**config.mk**
```make
export PLATFORM = asap7
export DESIGN_NAME = uart_tx_fifo
export DESIGN_NICKNAME = d
export VERILOG_FILES = /design/src/rtl/uart_tx_fifo.sv
export SDC_FILE = /design/constraint.sdc
export NUM_CORES = 1
export LEC_CHECK = 0
export BUFFER_PORTS_ARGS = -buffer_cell BUFx2_ASAP7_75t_R
export CAP_MARGIN = 20
export CORE_AREA = 1 1 17.8 18
export CORNER = BC
export CTS_CLUSTER_DIAMETER = 15
export DETAILED_ROUTE_END_ITERATION = 10
export DIE_AREA = 0 0 18.8 19
export GPL_TIMING_DRIVEN = 0
export PLACE_DENSITY = 0.66
export SYNTH_ARGS = -nofsm -noshare
export SYNTH_HDL_FRONTEND = slang
export SYNTH_SLANG_ARGS = --single-unit
```
**constraint.sdc**
```tcl
# times in ps, capacitances in fF
create_clock -name clk -period 290 [get_ports clk]
set_input_delay 0 -clock clk [delete_from_list [all_inputs] [get_ports clk]]
set_output_delay 0 -clock clk [all_outputs]
set_load 2 [all_outputs]
```
**src/rtl/uart_tx_fifo.sv**
```systemverilog
// uart_tx_fifo: synchronous transmit FIFO feeding the UART transmitter.
// Registered read data, no fall-through, overflow/underflow pulses.
module uart_tx_fifo #(
  parameter int DATA_WIDTH  = 8,
  parameter int ADDR_WIDTH  = 4,
  parameter int AFULL_LEVEL = 12
) (
  input  logic                  clk,
  input  logic                  reset_n,
  input  logic [DATA_WIDTH-1:0] wdata,
  input  logic                  we_n,
  input  logic                  re_n,
  input  logic                  flush,
  output logic [DATA_WIDTH-1:0] dout,
  output logic                  empty,
  output logic                  full,
  output logic                  afull,
  output logic [ADDR_WIDTH:0]   count,
  output logic                  overflow,
  output logic                  underflow
);

  localparam int DEPTH = 1 << ADDR_WIDTH;
  localparam logic [ADDR_WIDTH:0] DEPTH_C =
    (ADDR_WIDTH+1)'(DEPTH);
  localparam logic [ADDR_WIDTH:0] AFULL_C =
    (ADDR_WIDTH+1)'(AFULL_LEVEL);

  logic [DATA_WIDTH-1:0] mem [DEPTH];
  logic [ADDR_WIDTH-1:0] wr_ptr;
  logic [ADDR_WIDTH-1:0] rd_ptr;
  logic                  rd_ok;
  logic                  wr_ok;

  assign empty = (count == '0);
  assign full  = (count == DEPTH_C);
  assign afull = (count >= AFULL_C);

  // A write into a full FIFO is only legal
  // when a read frees a slot on the same edge.
  assign rd_ok = !re_n && !empty;
  assign wr_ok = !we_n && (!full || rd_ok);

  // Storage array; contents are never cleared.
  always_ff @(posedge clk) begin
    if (reset_n && !flush && wr_ok)
      mem[wr_ptr] <= wdata;
  end

  // Pointers, occupancy, read data and error pulses.
  always_ff @(posedge clk or negedge reset_n) begin
    if (!reset_n) begin
      wr_ptr    <= '0;
      rd_ptr    <= '0;
      count     <= '0;
      dout      <= '0;
      overflow  <= 1'b0;
      underflow <= 1'b0;
    end else if (flush) begin
      wr_ptr    <= '0;
      rd_ptr    <= '0;
      count     <= '0;
      dout      <= '0;
      overflow  <= 1'b0;
      underflow <= 1'b0;
    end else begin
      overflow  <= !we_n && full && !rd_ok;
      underflow <= !re_n && empty;
      if (wr_ok)
        wr_ptr <= wr_ptr + 1'b1;
      if (rd_ok) begin
        rd_ptr <= rd_ptr + 1'b1;
        dout   <= mem[rd_ptr];
      end
      unique case ({wr_ok, rd_ok})
        2'b10:   count <= count + 1'b1;
        2'b01:   count <= count - 1'b1;
        default: count <= count;
      endcase
    end
  end

endmodule

```
# Word level (Yosys, flattened, before mapping)
# Memory sizes are Yosys's and may differ from the RTL's.
# Cells that the tools add are included.
# classes
addsub	4
order_cmp	1
eq_ne	3
mux	12
n_reduce_logical	18
# op_table
op	n
$mux 4	4
$mux 8	2
$pmux 5 s2	1
$add 4x1->4 const B	2
$logic_and 1x1->1	7
$logic_not 1->1	6
$add 5x1->5 const B	1
$eq 5x5->1 const B	1
$ge 5x4->1 const B	1
$logic_not 5->1	1
$mux 5	1
$sub 5x1->5 const B	1
$mux 1	4
$reduce_bool 2->1	2
$reduce_bool 3->1	1
$eq 2x1->1 const B	1
$eq 2x2->1 const B	1
$logic_or 1x1->1	1
# word_totals
reg_bits	23
ram_bits	128
in_bits	13
output_inout_bits	18
n_memories	1
# mem_list
name	words	word_bits	read_ports	rd_ports_with_merged_regs	write_ports	line_no	text
mem	16	8	1	0	1	29	logic [DATA_WIDTH-1:0] mem [DEPTH];

# Longest topological paths before layout
# Gate-level depths: netlist of run 1.
# logic_depth
ltp_word	8
depth_mapped	9

# Worst setup path before layout of run 1
# No wires, ideal clock.
# synth_timing
kind	flip-flop to flip-flop
startpoint	register count[2]
endpoint	register count[3]
arrival_time_ps	235.8
t_required_ps	275.2
path_slack_ps	39.4
path_stages_with_launch	9
synth_period_minus_slack_ps	250.6
path_cell_list	DFFASRHQNx1 -> AND5x2 -> NOR3x1 -> FAx1 -> INVx1 -> FAx1 -> XNOR2x2 -> AND4x1 -> AO21x1
# synth_via
elab_chain_len	8
word_cells_on_any_way	14
# synth_rtl
item	line_no	text
from (decl)	18	output logic [ADDR_WIDTH:0] count,
from (signal assigned)	76	2'b10: count <= count + 1'b1;
from (signal assigned)	77	2'b01: count <= count - 1'b1;
from (signal assigned)	78	default: count <= count;
$logic_not 5->1 (*)	35	assign empty = (count == '0);
named net empty	15	output logic empty,
$logic_not 1->1 (*)	41	assign rd_ok = !re_n && !empty;
$logic_and 1x1->1 (*)	41	
$logic_or 1x1->1	42	assign wr_ok = !we_n && (!full || rd_ok);
$logic_and 1x1->1	42	
$eq 2x1->1 or $eq 2x2->1 (tied branches)	75	unique case ({wr_ok, rd_ok})
$pmux 5 s2	75	
$mux 5	59	end else if (flush) begin
# The timed path passes the listed nets; every way through them passes the cells marked *.
# A chain may end at the register's enable or synchronous reset.

# Worst setup path after layout of run 1
# layout_timing
startpoint	register count[2]
endpoint	register count[3]
# layout_via
elab_chain_len	8
word_cells_on_any_way	14
# layout_rtl
item	line_no
$logic_not 5->1	35
$logic_not 1->1	41
$logic_and 1x1->1	41
$logic_or 1x1->1	42
$logic_and 1x1->1	42
$eq 2x1->1 or $eq 2x2->1 (tied branches)	75
$pmux 5 s2	75
$mux 5	59
# Several ways; a longest one is shown, not always the timed one.

==> key figures, run 1 <==
Clock tree
  – CTS Buffer Depth: 2
  – Root Driver: BUFx4
  – Post-CTS setup buffers: 0
  – Reg clk slew, reported paths: between 10 and 15 ps
  – Clock latency on the worst-skew pair: 63 ps
  – Total CTS buffers: 17
  – CTS tree: done
  – H-tree levels: 4
  – Clock Sink Count: 151
  – Post-CTS Resized: 0

Synth
  – Area share of the largest cell type after synthesis: 33.7%
  – Syn Area/Cell: between 0.1 and 0.15 um2
  – Async SR Flop Fraction: 15.2%
  – Synth warnings: 1
  – Synth Flop Type: DFFHQNx1
  – Synth Instances: 814
  – Post-synth top area cell: DFFHQNx1
  – Mapped cell area: 111 um2
  – Synth unique cells: 42
  – Register area share after synthesis: 41.5%
  – Synth area leaders: DFFHQNx1 (34%), NAND2x1 (17%), OA21x2 (9.6%)
  – Yosys reg bits: 151

STA
  – RSZ-0062 raised after global routing: no
  – Post-Route Setup TNS: 0 ps
  – Highest clock rate: 3.81 GHz
  – Minimum clock period: ~260 ps
  – Count of final max-slew check failures: 0
  – Fin crit share: about nine tenths
  – Final setup fails: 0
  – Final hold viol count: 0
  – Slew @ Worst Pin: 73.7 ps
  – Max transition margin: 77.0%
  – Tightest hold margin: 1.36 ps
  – Fin Clk Skew: between 4 and 5 ps

Route
  – Via/cell ratio: slightly above 7
  – Drt total wl: 2.53 mm
  – Initial DRC count: between 100 and 150
  – Final ANT Viol Nets: 0
  – DRC viols: 0
  – Wire per inst: 2.37 um
  – DR pass1 iterations: 4
  – Vias post-DR: about 7.6k

Job
  – Max_cap viols: 0

Die
  – Die width: 18.8 um
  – Core area: 280 um2
  – I/O pins: 31
  – Cell Rows: between 60 and 70
  – Full die area: 357 um2
  – Initial Util: 39.6%
  – Die height: 19 um

Status
  – Outcome: finished, final reports clean

Power and ir drop
  – Design Power: 2600 uW
  – Pwr dens: roughly 20000 nW/um2
  – Pleak: 0.0914 uW
  – IR drop worst, VDD: 6.37 mV

Global route
  – Largest net degree at the start of global routing: 24
  – Gr usage total: 8.73%
  – Vias in the first global route: 6762
  – Global route total overflow: 0
  – First-pass GRT wire length: about 3.8 mm

Cells and area
  – Synth-to-layout area growth: 15.8%
  – NumNets Final: 946
  – Inserted Diodes: 0
  – Share of cells above drive strength 1: 39.6%

Place
  – I/O Buffers: 21
  – GPL Wtd Cong: 0.564
  – Final HPWL DP: 1.78 mm

Critical path
  – CP max FO: 5
  – Worst EP required: 341 ps
  – CP Capture Type: flop
  – Worst endpoint data arrival time: 314 ps
  – CP Launch Type: flop
  – Setup CP Type: reg2reg

Worst hold path
  – HP Class: in2reg
[logic make-up after synthesis]
logic type | count (synthesis) | share of synthesized area, %
simple gates | 297 | 24.8
compound gates | 211 | 21.2
flops | 151 | 41.5
buf+inv | 148 | 11.5
xor+xnor | 4 | 0.592
fa+ha+maj | 2 | 0.368
other cells | 1 | 0.0395
[area by class of cell]
| cell class | instances | area [um2] |
|---|---|---|
| Timing Repair Buffer | 76 | 5.54 |
| Sequential cell | 151 | 46.0 |
| Buffer | 72 | 9.37 |
| Tie cell | 23 | 1.01 |
| Tap cell | 124 | 3.62 |
| Multi-Input combinational cell | 514 | 52.0 |
| Clock buffer | 19 | 4.24 |
| Inverter | 76 | 3.38 |
| Clock inverter | 13 | 3.13 |
| Fill cell | 1325 | 152 |
[critical path, stage by stage (launching register included)]
cell and delay (ps):
DFFASRHQNx1 56, AND5x2 39, NOR3x1 27, FAx1 28
INVx1 16, FAx1 21, XNOR2x2 27, AND4x1 22
AO21x1 12
[routing by layer]
layer | track usage (%) | wire length [um] | vias up
M7 | 0 | 0 | -
M6 | 0 | 0 | 0
M5 | 1.57 | 39 | 0
M4 | 2.60 | 217 | 37
M3 | 17.2 | 1210 | 343
M2 | 21.3 | 1060 | 4322
M1 | - | - | 2898
[Yosys cell counts, types with 9 or more instances]
library cell  instances
OR3x1                23
DFFASRHQNx1          23
AND3x1               18
DFFHQNx1            128
BUFx2                31
INVx1                73
AND2x2                9
BUFx12f              14
OA21x2              104
OR4x1                10
OA211x2              49
BUFx6f               17
NAND2x1             212
OAI21x1              29
[flip-flops by register name, indices dropped and copies added (netlist names)]
signal,cells
mem,128
dout,8
count,5
rd_ptr,4
wr_ptr,4
overflow,1
underflow,1
[report_power, final]
| part | total (uW) | switching, uW | internal [uW] |
|---|---|---|---|
| Clock | 839 | 382 | 457 |
| Combinational | 770 | 407 | 363 |
| Sequential | 988 | 80.3 | 908 |
| Total | 2600 | 870 | 1730 |
[per-stage QoR]
step | utilization [%] | std cells | worst slack [ps] | cell area, um2
after floorplan | - | 836 | 39.4 | 112
after global placement | 41.7 | 981 | 32.2 | 117
after detailed placement | 41.7 | 981 | 31.7 | 117
after CTS | 45.7 | 1066 | 29.5 | 128
after global routing | 45.8 | 1068 | 18.3 | 128
final | 45.8 | 1068 | 27.5 | 128
[what timing repair did]
action / 4_1_cts / 5_1_grt
hold buffers: 53 / 2
setup endpoints to repair: 0 / 0
endpoints found under the hold margin: 169 / 3
[final timing paths]
kind	startpoint	to	slack, ps	cells after the start
max	count[2]	count[3]	27	8
min	wdata[3]	mem[4][3]	1	6
max reg2reg	count[2]	count[3]	27	8
min reg2reg	mem[4][2]	mem[4][2]	35	1
max in group asynchronous	reset_n	dout[1]	260	6
min in group asynchronous	reset_n	underflow	7	6
[cells in the final DEF, fill, tap and decap left out, drive strengths merged]
| cell type | n |
|---|---|
| OA211 | 49 |
| OR3 | 29 |
| NAND2 | 212 |
| CKINVDC | 8 |
| OA21 | 104 |
| FA | 2 |
| OR5 | 1 |
| BUF | 167 |
| AND3 | 20 |
| AO21 | 7 |
| AOI21 | 4 |
| OR2 | 2 |
| INV | 81 |
| AO221 | 8 |
| DFFASRHQN | 23 |
| AND4 | 3 |
| AND5 | 1 |
| AO33 | 8 |
| AO22 | 1 |
| AND2 | 9 |
| TIEHI | 23 |
| DFFHQN | 128 |
| XNOR2 | 4 |
| OAI21 | 29 |
| NOR2 | 4 |
| OR4 | 12 |
| AO31 | 1 |
| NOR3 | 4 |
No activity file was read; power rests on OpenSTA's default activity.
==> run 2, diff against run 1 <==
ABC_AREA = 1   (was default)
CORE_AREA = 1 1 18.2 18.4   (was 1 1 17.8 18)
DIE_AREA = 0 0 19.2 19.4   (was 0 0 18.8 19)
==> run 2 against run 1 <==
  * Count of clock-buffer cells in the layout up 2
  * Synthesized cell count grew 2.0%
  * Register-to-register slack got worse by 13 ps
  * Utilization is 0.59 points lower
  * Critical path type unchanged
  * Routed wire length increased by 2.2%
  * Largest cell class unchanged
  * Critical path depth rose by 3
  * Total power rose by 3.1%
==> key figures, run 2 <==
Cells and area
  – Commonest cells after routing, fill and taps aside: NOR2x1 (141), AOI21x1 (133), DFFHQNx1 (128)
  – NumNets Final: 977
  – Share of cells above drive strength 1: around 27%
  – Largest regs: mem: 128 flops, dout: 8 flops, count: 5 flops
  – Synth-to-layout area growth: 15.3%
  – Inserted Diodes: 0
  – Post-route design area: about 130 um2
  – Largest Register: mem
  – Max FFs per register: 128
  – Commonest non-fill, non-tap cell in the layout: NOR2x1

Critical path
  – R2r startpoint: count[2]
  – Worst endpoint data arrival time: 325 ps
  – CP Launch Type: flop
  – R2r endpoint: count[3]
  – CP Capture Type: flop
  – R2R depth: 11
  – Setup CP Type: reg2reg
  – Reg2reg setup slack: 15 ps
  – Worst EP required: 340 ps
  – CP max FO: 4

Route
  – Final ANT Viol Nets: 0
  – DR pass1 iterations: 3
  – Wire per inst: 2.35 um
  – Initial DRC count: 125
  – Drt total wl: approximately 2.6 mm
  – M3 WL post-DR: 1.33 mm
  – Wl on M2: 1.07 mm
  – Vias post-DR: between 7k and 8k
  – Via/cell ratio: 6.91
  – M4 WL: ~150 um
  – DRC viols: 0

Synth
  – Synth Instances: 830
  – Synth Flop Type: DFFHQNx1
  – Yosys reg bits: 151
  – Synth unique cells: 33
  – Syn Area/Cell: 0.140 um2
  – Synth warnings: 1
  – Synth area leaders: DFFHQNx1 (32%), AOI21x1 (13%), NOR2x1 (11%)
  – Mapped cell area: 116 um2
  – XOR/XNOR Fraction of Synth Area: 0.552%
  – Top post-synthesis cells by count: NOR2x1 (141), AOI21x1 (133), DFFHQNx1 (128), INVx1 (60), OAI21x1 (59)
  – Area share of the largest cell type after synthesis: 32.1%
  – Register area share after synthesis: 39.6%
  – Simple-gate share of the synthesized area: 24.7%
  – Async SR Flop Fraction: 15.2%
  – Combinational family with the most area after synthesis: compound AO/OA/AOI/OAI gates
  – Post-synthesis compound-gate area fraction: 26.9%
  – Adder-cell share of the synthesized area: 0.351%
  – Count leader, synth: NOR2x1
  – Post-synth top area cell: DFFHQNx1

Global route
  – Gr usage total: 8.75%
  – Largest net degree at the start of global routing: 24
  – Global route total overflow: 0
  – Vias in the first global route: roughly 7k
  – First-pass GRT wire length: 3.98 mm

Die
  – Die height: approximately 19 um
  – Die width: approximately 19 um
  – Full die area: 372 um2
  – Initial Util: 39.2%
  – Core area: 297 um2
  – Cell Rows: 64
  – I/O pins: 31

Job
  – Max_cap viols: 0

Power and ir drop
  – Pwr dens: between 15000 and 20000 nW/um2
  – NetSw: 974 uW
  – Sw Share: between 30 and 40%
  – Internal Dissipation: 1700 uW
  – Comb pwr share: 32.5%
  – Clock power share: 30.9%
  – IR drop worst, VDD: 4.68 mV
  – Share of power burned in registers: 36.6%
  – Design Power: roughly 2700 uW
  – Pleak: roughly 0.09 uW

Clock tree
  – Total CTS buffers: 17
  – H-tree levels: 4
  – Clock latency on the worst-skew pair: 64 ps
  – Root Driver: BUFx4
  – Reg clk slew, reported paths: between 15 and 20 ps
  – CTS Buffer Depth: 2
  – Post-CTS Resized: 0
  – Clock Sink Count: 151
  – CTS tree: done

STA
  – Fin crit share: roughly 95%
  – Fin Clk Skew: 4.12 ps
  – RSZ-0062 raised after global routing: no
  – Final setup fails: 0
  – Post-route worst setup slack: 14.8 ps
  – Slew @ Worst Pin: 110 ps
  – Max transition margin: 65.6%
  – Highest clock rate: ~3.6 GHz
  – Minimum clock period: 275 ps
  – Final hold viol count: 0
  – Count of final max-slew check failures: 0

Place
  – I/O Buffers: 22
  – Pre-CTS setup slack: -13.0 ps
  – GPL Wtd Cong: 0.558
  – DP Area: 123 um2
  – Final HPWL DP: 1.86 mm

Worst hold path
  – HP Class: in2reg
  – Worst hold start: wdata[0]
  – Worst Hold Path EP: mem[7][0]
  – Hold depth: 6

Status
  – Outcome: finished, final reports clean
[run 2: cell count changes after synthesis, moves of 17 or more]
| cell | change |
|---|---|
| AO21x1 | +46 |
| NAND2x2 | +18 |
| OA211x2 | -49 |
| OAI21x1 | +30 |
| OA21x2 | -75 |
| NOR2x1 | +137 |
| NAND2x1 | -161 |
| AOI21x1 | +129 |
| BUFx6f | -17 |
[run 2: logic make-up after synthesis]
| kind of cell | count (synthesis) |
|---|---|
| xor+xnor | 4 |
| flops | 151 |
| fa+ha+maj | 2 |
| other cells | 1 |
| simple gates | 273 |
| buf+inv | 117 |
| compound gates | 282 |
[run 2: per-stage QoR]
stage	util, %	hold slack (ps)	setup TNS [ps]	instances
after floorplan	-	-16.9	0	852
after global placement	41.3	13.3	-11.7	1002
after detailed placement	41.3	14.0	-13.0	1002
after CTS	45.2	0.243	0	1103
after global routing	45.2	1.04	0	1103
final	45.2	0.471	0	1103
[run 2: cell type report]
type	count	area (um2)
Buffer	56	6.49
Clock buffer	21	4.39
Clock inverter	11	2.07
Fill cell	1447	163
Inverter	61	2.68
Multi-Input combinational cell	561	61.1
Sequential cell	151	46.0
Tap cell	128	3.73
Tie cell	23	1.01
Timing Repair Buffer	91	6.68
[run 2: critical path, cell delays in order (launching register included)]
cell	delay, ps
DFFASRHQNx1	55
NAND2x2	20
NOR2x2	15
AOI21x1	13
NAND2x1	15
INVx1	24
FAx1	23
INVx1	18
FAx1	18
XOR2x2	29
XOR2x2	20
OAI21x1	9
[run 2: worst max-delay path by stage]
stage,cells past startpoint,slack [ps],to,start
after global placement,11,-12,count[3],count[3]
final,11,15,count[3],count[2]
after global routing,11,4,count[3],count[2]
after detailed placement,11,-13,count[3],count[3]
after CTS,11,16,count[3],count[2]
after floorplan,11,8,count[3],count[0]
[run 2: what timing repair did]
item | in CTS | in global routing
endpoints found under the setup margin | 1 | 0
setup buffers | 3 | 0
hold buffers | 66 | 0
hold endpoints to repair | 174 | 0
[run 2: power by group through the flow]
stage / registers (uW) / logic [uW] / clock network, uW
floorplan: 1000 / 679 / 0
global placement: 1010 / 829 / 0
detailed placement: 1010 / 833 / 0
CTS: 979 / 869 / 832
global route: 983 / 907 / 858
finish: 979 / 870 / 828
[run 2: layer usage]
| layer | up-vias | GRT usage, % | share of wire, % |
|---|---|---|---|
| M6 | 0 | 0 | 0 |
| M5 | 0 | 1.80 | 1.7 |
| M7 | - | 0 | 0 |
| M2 | 4344 | 20.9 | 41 |
| M3 | 282 | 18.3 | 51 |
| M1 | 2946 | - | - |
| M4 | 51 | 1.42 | 5.8 |
==> run 3, diff against run 2 <==
SETUP_SLACK_MARGIN = 50.0   (was default)
==> run 3 against run 2 <==
  * Via count grew 1.7%
  * Cell area is 0.70% higher
  * Highest routed layer unchanged
  * Hold slack better by 0.30 ps
  * Critical endpoint is now mem[5][5]
  * Global-route usage is 0.14 points lower
==> key figures, run 3 (same netlist as run 2, synthesis figures left out) <==
Status
  – Outcome: finished, final reports clean

Critical path
  – Setup CP Type: reg2reg
  – CP Capture Type: flop
  – R2r endpoint: mem[5][5]
  – Worst EP required: about 340 ps
  – Reg2reg setup slack: 46 ps
  – R2R depth: 9
  – CP endpoint: mem[5][5]
  – Worst endpoint data arrival time: around 290 ps
  – CP Launch Type: flop
  – Worst setup startpoint: count[1]
  – R2r startpoint: count[1]
  – CP max FO: 10

Clock tree
  – Root Driver: BUFx4
  – Clock latency on the worst-skew pair: 65 ps
  – H-tree levels: 4
  – Clock Sink Count: ~150
  – CTS Buffer Depth: 2
  – CTS tree: done
  – Reg clk slew, reported paths: 13 ps
  – Total CTS buffers: 17

Route
  – Final ANT Viol Nets: 0
  – M3 WL post-DR: 1.30 mm
  – Top Metal Used: M5
  – Wire per inst: 2.33 um
  – Drt total wl: roughly 2.6 mm
  – DR pass1 iterations: 4
  – Wl on M2: around 1.1 mm
  – Via/cell ratio: 6.96
  – DRC viols: 0
  – Initial DRC count: 109
  – M4 WL: 184 um
  – Vias post-DR: approximately 7.8k

Die
  – Cell Rows: 64
  – Core area: 297 um2
  – Die height: 19.4 um
  – Initial Util: 39.2%
  – Die width: around 19 um
  – Full die area: 372 um2
  – I/O pins: 31

Power and ir drop
  – Pwr dens: 20500 nW/um2
  – IR drop worst, VDD: slightly above 6 mV
  – Pleak: 0.0920 uW
  – Design Power: 2770 uW

Global route
  – Gr usage total: 8.61%
  – Largest net degree at the start of global routing: 24
  – Vias in the first global route: 6787
  – First-pass GRT wire length: 3.90 mm
  – Global route total overflow: 0

Place
  – Final HPWL DP: roughly 1.8 mm
  – I/O Buffers: 22
  – GPL Wtd Cong: 0.552
  – Post-Place Cells: between 1k and 1.5k
  – Pre-CTS setup slack: -1.46 ps
  – DP Area: 123 um2

STA
  – Final hold viol count: 0
  – Highest clock rate: 4.10 GHz
  – Minimum clock period: 244 ps
  – RSZ-0062 raised after global routing: yes
  – Final setup fails: 0
  – Post-route worst setup slack: approximately 46 ps
  – Count of final max-slew check failures: 0
  – Slew @ Worst Pin: 113 ps
  – Max transition margin: between 60% and 70%
  – Fin Clk Skew: ~7.3 ps
  – Fin crit share: 84.1%

Cells and area
  – Largest Register: mem
  – Share of cells above drive strength 1: between 20% and 30%
  – Commonest cells after routing, fill and taps aside: NOR2x1 (141), AOI21x1 (133), DFFHQNx1 (128)
  – Inserted Diodes: 0
  – Post-route design area: about 140 um2
  – NumNets Final: 988
  – Synth-to-layout area growth: 16.1%
  – Commonest non-fill, non-tap cell in the layout: NOR2x1
  – Final cell count without fillers: between 1k and 1.5k
  – Max FFs per register: 128
  – Largest regs: mem: 128 flops, dout: 8 flops, count: 5 flops

Worst hold path
  – HP Class: in2reg
  – Hold depth: 6

Job
  – Max_cap viols: 0
run 3: cell types whose count changed in the layout (fill, tap and decap cells not counted), sizes merged:
| cell | previous run | this run |
|---|---|---|
| CKINVDC | 4 | 0 |
| BUF | 168 | 184 |
| INV | 68 | 67 |
run 3: metal layers:
layer / GRT usage, % / vias up
M7: 0 / -
M6: 0 / 0
M5: 1.50 / 0
M4: 1.90 / 48
M3: 17.3 / 361
M2: 21.1 / 4378
M1: - / 2967
run 3: worst min path at each step:
stage | startpoint | endpoint | slack [ps]
after floorplan | reset_n | count[0] | -17
after CTS | wdata[2] | mem[7][2] | 0.2
after global placement | reset_n | count[0] | 14
after global routing | wdata[2] | mem[5][2] | 1
after detailed placement | reset_n | count[0] | 15
final | wdata[2] | mem[7][2] | 0.8
run 3: worst max-delay path, stage by stage (launching register included):
cell and delay (ps):
DFFASRHQNx1 49, NAND2x2 11, NOR2x2 12, NAND2x2 10, NOR2x2 13, NOR2x2 23
NAND3x1 46, BUFx4f 30, NOR2x1 12, AOI21x1 11
run 3: cell type report:
cell class / count / area, um2
Clock buffer: 26 / 5.69
Tap cell: 128 / 3.73
Sequential cell: 151 / 46.0
Tie cell: 23 / 1.01
Clock inverter: 6 / 0.510
Timing Repair Buffer: 102 / 7.79
Fill cell: 1446 / 162
Inverter: 61 / 2.71
Buffer: 56 / 6.49
Multi-Input combinational cell: 561 / 61.1
run 3: report_power, final:
| group | internal (uW) | leakage, uW | switching [uW] |
|---|---|---|---|
| registers | 908 | 0.0195 | 70.5 |
| logic | 352 | 0.0667 | 542 |
| clock network | 566 | 0.00585 | 335 |
run 3: per-stage QoR:
| step | TNS, ps | hold WS (ps) | util, % |
|---|---|---|---|
| 2_1_floorplan | 0 | -16.9 | - |
| 3_3_place_gp | 0 | 13.6 | 41.3 |
| 3_5_place_dp | -1.46 | 14.5 | 41.3 |
| 4_1_cts | 0 | 0.223 | 45.1 |
| 5_1_grt | 0 | 1.12 | 45.5 |
| 6_report | 0 | 0.771 | 45.5 |
run 3: timing repair:
item	in CTS	in global routing
setup endpoints to repair	109	75
hold buffers	60	0
pin swaps	5	5
setup buffers	7	13
gates resized for setup	2	0
hold endpoints to repair	171	0
